### src/rtl/class_score_accumulator.sv
// class_score_accumulator
// Streaming multiply-accumulate engine producing ten class scores per frame.
// Each accepted beat carries one unsigned feature and ten unsigned weights.
// After NUM_FEAT accepted beats the ten sums are latched into Out_0..Out_9
// with a one-cycle out_valid pulse. They hold until the next frame completes.
module class_score_accumulator #(
  parameter int NUM_FEAT = 784,
  parameter int FEAT_W   = 8,
  parameter int WGT_W    = 8,
  parameter int SCORE_W  = 26
) (
  input  logic                  clk,
  input  logic                  GlobalReset,
  input  logic                  start,
  input  logic                  feat_valid,
  output logic                  feat_ready,
  input  logic [FEAT_W-1:0]     feat,
  input  logic [10*WGT_W-1:0]   weight,
  output logic [SCORE_W-1:0]    Out_0,
  output logic [SCORE_W-1:0]    Out_1,
  output logic [SCORE_W-1:0]    Out_2,
  output logic [SCORE_W-1:0]    Out_3,
  output logic [SCORE_W-1:0]    Out_4,
  output logic [SCORE_W-1:0]    Out_5,
  output logic [SCORE_W-1:0]    Out_6,
  output logic [SCORE_W-1:0]    Out_7,
  output logic [SCORE_W-1:0]    Out_8,
  output logic [SCORE_W-1:0]    Out_9,
  output logic                  out_valid,
  output logic                  busy
);

  localparam int NUM_CLS = 10;
  localparam int PROD_W  = FEAT_W + WGT_W;
  localparam int CNT_W   = (NUM_FEAT > 1) ? $clog2(NUM_FEAT) : 1;
  localparam logic [CNT_W-1:0] CNT_LAST = CNT_W'(NUM_FEAT - 1);

  localparam logic [0:0] ST_IDLE  = 1'b0;
  localparam logic [0:0] ST_ACCUM = 1'b1;

  logic [0:0]         r_state;
  logic [CNT_W-1:0]   r_cnt;
  logic [SCORE_W-1:0] r_acc [NUM_CLS];
  logic [SCORE_W-1:0] r_out [NUM_CLS];
  logic               r_out_valid;

  logic               w_accept;
  logic               w_last;
  logic [PROD_W-1:0]  w_prod [NUM_CLS];
  logic [SCORE_W-1:0] w_sum  [NUM_CLS];

  // Ready only while a frame is open; a start pulse in ACCUM blocks that beat.
  assign busy       = (r_state == ST_ACCUM);
  assign feat_ready = (r_state == ST_ACCUM) && !start;
  assign w_accept   = feat_valid && feat_ready;
  assign w_last     = w_accept && (r_cnt == CNT_LAST);

  // Per-class product (full width) and the running sum it produces; wraps mod 2^SCORE_W.
  always_comb begin
    for (int k = 0; k < NUM_CLS; k++) begin
      w_prod[k] = PROD_W'(feat) * PROD_W'(weight[k*WGT_W +: WGT_W]);
      w_sum[k]  = r_acc[k] + SCORE_W'(w_prod[k]);
    end
  end

  // Frame control: IDLE/ACCUM state and beat counter.
  always_ff @(posedge clk or posedge GlobalReset) begin
    if (GlobalReset) begin
      r_state <= ST_IDLE;
      r_cnt   <= '0;
    end else begin
      case (r_state)
        ST_IDLE: begin
          if (start) begin
            r_state <= ST_ACCUM;
            r_cnt   <= '0;
          end
        end
        ST_ACCUM: begin
          if (start) begin
            r_cnt <= '0;
          end else if (w_accept) begin
            if (w_last) begin
              r_state <= ST_IDLE;
              r_cnt   <= '0;
            end else begin
              r_cnt <= r_cnt + CNT_W'(1);
            end
          end
        end
        default: begin
          r_state <= ST_IDLE;
          r_cnt   <= '0;
        end
      endcase
    end
  end

  // Accumulators: cleared by any start pulse, advanced on every accepted beat.
  always_ff @(posedge clk or posedge GlobalReset) begin
    if (GlobalReset) begin
      for (int k = 0; k < NUM_CLS; k++) r_acc[k] <= '0;
    end else if (start) begin
      for (int k = 0; k < NUM_CLS; k++) r_acc[k] <= '0;
    end else if (w_accept) begin
      for (int k = 0; k < NUM_CLS; k++) r_acc[k] <= w_sum[k];
    end
  end

  // Output registers: latch the completed sums on the final beat only.
  always_ff @(posedge clk or posedge GlobalReset) begin
    if (GlobalReset) begin
      r_out_valid <= 1'b0;
      for (int k = 0; k < NUM_CLS; k++) r_out[k] <= '0;
    end else begin
      r_out_valid <= w_last;
      if (w_last) begin
        for (int k = 0; k < NUM_CLS; k++) r_out[k] <= w_sum[k];
      end
    end
  end

  assign out_valid = r_out_valid;
  assign Out_0 = r_out[0];
  assign Out_1 = r_out[1];
  assign Out_2 = r_out[2];
  assign Out_3 = r_out[3];
  assign Out_4 = r_out[4];
  assign Out_5 = r_out[5];
  assign Out_6 = r_out[6];
  assign Out_7 = r_out[7];
  assign Out_8 = r_out[8];
  assign Out_9 = r_out[9];

endmodule
### config.mk
export PLATFORM = asap7
export DESIGN_NAME = class_score_accumulator
export DESIGN_NICKNAME = d
export VERILOG_FILES = /design/src/rtl/class_score_accumulator.sv
export SDC_FILE = /design/constraint.sdc
export NUM_CORES = 2
export LEC_CHECK = 0
export ABC_AREA = 1
export BUFFER_PORTS_ARGS = -buffer_cell BUFx2_ASAP7_75t_R
export CELL_PAD_IN_SITES_DETAIL_PLACEMENT = 2
export CELL_PAD_IN_SITES_GLOBAL_PLACEMENT = 2
export CORE_UTILIZATION = 42
export CORNER = TC
export CTS_BUF_LIST = BUFx8_ASAP7_75t_R
export CTS_CLUSTER_DIAMETER = 30
export DETAILED_ROUTE_END_ITERATION = 7
export PLACE_DENSITY = 0.93
export RECOVER_POWER = 100
export SLEW_MARGIN = 10
export SYNTH_ARGS = -nofsm -noshare
export SYNTH_HDL_FRONTEND = slang
export SYNTH_SLANG_ARGS = --single-unit
### constraint.sdc
# times in ps, capacitances in fF
create_clock -name clk -period 1940 [get_ports clk]
set_input_delay 388 -clock clk [delete_from_list [all_inputs] [get_ports clk]]
set_output_delay 388 -clock clk [all_outputs]
set_load 5 [all_outputs]
==> out/qor.yml <==
sta:
  period_share_pct: 64.49
  worst_pin_slew_ps: 573.8
  tns_ps: 0
  fin_ws_ps: 688.8
  final-setup-viol-count: 0
  skew_ps: 7.097
  finalHoldViolations: 0
  rsz0062_at_grt: "no"
  slew_headroom_pct: -79.32
  slew_violations: 545
  max_freq_mhz: 799.3
  holdWs_ps: 59.09
  fin_crit_ps: 1251
final_layout:
  area_growth_pct: 8.976
  final_layout_size_suffix_gt1_share_pct: 26.22
  multi_input_area_um2: 446.1
  antenna_cells: 0
  final_area_um2: 784.1
  seq_area_um2: 201.7
  fillCellCount: 11060
  fin_nets: 7015
hold_path:
  hold_class: "reg -> reg"
  hold-path-cell-count: 1
cts:
  clk_latency_ps: 100
  htree_levels: 3
  root_buffer: "BUFx8"
  cts_buffers: 75
  cts_buffer_depth: 3
  path_clk_slew_ps: 15
  ctsHoldBuffers: 0
  cts_tree: "built"
  clock_sinks: 532
  cts_resized: 0
  post-cts-setup-buffers: 0
power:
  p_leak_uw: 0.5687
  vdd_ir_drop_max_mv: 1.094
  power_density_nw_per_um2: 2731
die:
  die_h_um: 43.39
  core_um2: 1709
  fp-row-count: 153
  die_area_um2: 1883
  initial_core_util_pct: 42.11
  die_width_um: 43.39
  io_pins: 355
routing:
  drt_iter0_markers: 1078
  wirelength_mm: 19.44
  via_per_inst: 7.328
  firstDrtPassIters: 4
  ant_nets: 0
  wl_per_cell_um: 2.821
  drcViolationCount: 0
  vias: 50510
placement:
  globalplace.congestion: 0.5709
  placed_area_um2: 763.8
  place_ws_ps: 673.7
  dp_hpwl_mm: 14.31
  io_buffers: 354
synth:
  synthArstFlopShare_pct: 100.0
  synth_cells: 5714
  avgSynthCellArea_um2: 0.1259
  ys_warn_count: 1
  synth.ff_latch_count: 532
  synth_area_um2: 719.5
  ys.flop_type: "DFFASRHQNx1"
  synth_cell_types: 48
  ys_seq_area_share_pct: 28.03
critical_path:
  cp_max_fo: 48
  path_class: "in -> reg"
  setup.worst_path.end_class: "flop"
  start_kind: "input pin"
  reg2reg_setup_slack_ps: 1141
  worstPathRequired_ps: 2012
  critPathArrivalTime_ps: 1323
  rr_worst_depth: 9
run:
  cap_violations: 1
global_routing:
  grt-ovfl-total: 0
  grt_pass1_vias: 50670
  busiest_layer: "M2"
  use_m2_pct: 28.29
  grt_max_degree: 155
  grt_pass1_wl_mm: 29.65
  m3_usage_pct: 25.94
  grt_use_total_pct: 12.34
  grtUsagem4_pct: 3.325
run_status:
  violations: "capacitance limit, slew limit"
  status: "finished with violations"
[per-layer routing]
metal / wire length (µm) / share of wire (%)
M7: 0 / 0
M3: 9806 / 50
M6: 0 / 0
M2: 7145 / 37
M5: 609 / 3.1
M4: 1883 / 9.7
[kinds of logic (layout without fill, tap and decap cells)]
| group | count (synthesis) | count (layout) | share of synthesized area, % |
|---|---|---|---|
| flip-flops | 532 | 532 | 28.03 |
| AND/OR/NAND/NOR | 1757 | 1757 | 21.77 |
| buffers and inverters | 1447 | 1712 | 9.939 |
| other | 1 | 532 | 0.006079 |
| adder cells (fa/ha/maj) | 486 | 486 | 13.62 |
| AO/OA/AOI/OAI | 943 | 943 | 14.41 |
| XOR/XNOR | 548 | 548 | 12.22 |
[state kept, by name, indices dropped and copies added (netlist names), 10 cells and up]
signal and cells:
Out_0 26, Out_1 26, Out_2 26, Out_3 26
Out_4 26, Out_5 26, Out_6 26, Out_7 26
Out_8 26, Out_9 26, r_acc 260, r_cnt 10
[stage by stage]
stage	utilization (%)	power, µW	cells
final	45.89	2141	6893
after global routing	45.89	2233	6893
after CTS	45.83	2145	6886
after detailed placement	44.70	1824	6752
after global placement	44.70	1789	6752
after floorplan	-	1660	6245
[synth_stat cells (2+ instances only)]
library cell | n | share of area, %
AND2x2 | 542 | 6.6
AND2x4 | 3 | 0.061
AND3x1 | 131 | 1.6
AND4x1 | 17 | 0.24
AND5x1 | 6 | 0.097
AO21x1 | 386 | 4.7
AO21x2 | 4 | 0.057
AO221x1 | 5 | 0.10
AO22x1 | 146 | 2.7
AO22x2 | 3 | 0.061
AO32x1 | 31 | 0.50
AOI211x1 | 3 | 0.073
AOI21x1 | 140 | 2.3
AOI221x1 | 5 | 0.14
AOI22x1 | 5 | 0.10
BUFx2 | 251 | 2.5
BUFx3 | 8 | 0.097
BUFx6f | 2 | 0.041
DFFASRHQNx1 | 532 | 28
FAx1 | 470 | 13
INVx1 | 1180 | 7.2
INVx2 | 4 | 0.032
MAJx2 | 16 | 0.29
NAND2x1 | 467 | 5.7
NAND2x2 | 6 | 0.12
NAND3x1 | 15 | 0.33
NOR2x1 | 491 | 6.0
NOR2x2 | 4 | 0.081
NOR3x1 | 4 | 0.089
OA211x2 | 6 | 0.097
OA21x2 | 28 | 0.40
OAI21x1 | 105 | 1.7
OAI22x1 | 74 | 1.5
OR2x2 | 25 | 0.30
OR3x1 | 30 | 0.36
OR4x1 | 13 | 0.18
XNOR2x2 | 91 | 2.0
XOR2x1 | 4 | 0.097
XOR2x2 | 452 | 10
[power breakdown]
part           internal, µW  switching, µW  total (µW)  leakage (µW)
registers               267           25.6         293        0.0855
clock network           172            139         312        0.0252
logic                   705            832        1540         0.458
[layout make-up]
| type | count | area share (%) |
|---|---|---|
| Multi-Input combinational cell | 3734 | 56.89 |
| Sequential cell | 532 | 25.72 |
| Inverter | 1184 | 6.627 |
| Timing Repair Buffer | 394 | 3.920 |
| Tie cell | 532 | 2.968 |
| Clock buffer | 96 | 2.142 |
| Tap cell | 383 | 1.424 |
| Clock inverter | 38 | 0.3087 |
[worst max-delay path, cell delays in order]
cell and delay (ps):
BUFx2 37, BUFx2 78, BUFx2 132, NAND2x1 23
XOR2x2 43, AO32x1 32, FAx1 46, INVx1 23
FAx1 47, INVx1 21, FAx1 77, XOR2x2 50
AO21x1 24, AO21x1 26, AO21x1 29, AO21x1 30
AOI21x1 27, NOR3x1 23, OAI21x1 43, NOR2x1 23
XOR2x2 34, OAI21x1 13
[final timing paths]
path	start	endpoint
min in group asynchronous	GlobalReset	Out_5[18]
setup / recovery	feat[0]	r_acc[231]
hold reg to reg	r_acc[249]	r_acc[249]
setup reg to reg	busy	Out_9[23]
hold / removal	r_acc[249]	r_acc[249]
max in group asynchronous	GlobalReset	r_acc[28]
[cells in the final DEF, fill, tap and decap left out, types with 6 or more instances in the layout]
cell type    synthesis  layout
NAND2x1            467     468
INVx4                0       9
MAJx2               16      16
TIEHIx1              1     532
AO22x1             146     148
BUFx2              251     372
NOR2x1             491     492
AND5x1               6       6
INVx1             1180    1185
OR2x2               25      25
NAND3x1             15      15
AOI21x1            140     140
OR4x1               13      13
BUFx8                0      96
OR3x1               30      30
AND4x1              17      17
XNOR2x2             91      91
INVx2                4      19
DFFASRHQNx1        532     532
BUFx3                8      14
AND3x1             131     131
AO32x1              31      31
OAI22x1             74      74
FAx1               470     470
XOR2x2             452     452
AO21x1             386     386
AND2x2             542     543
OA21x2              28      28
INVx3                0       9
OAI21x1            105     105
OA211x2              6       6
(Power assumes the default switching activity.)
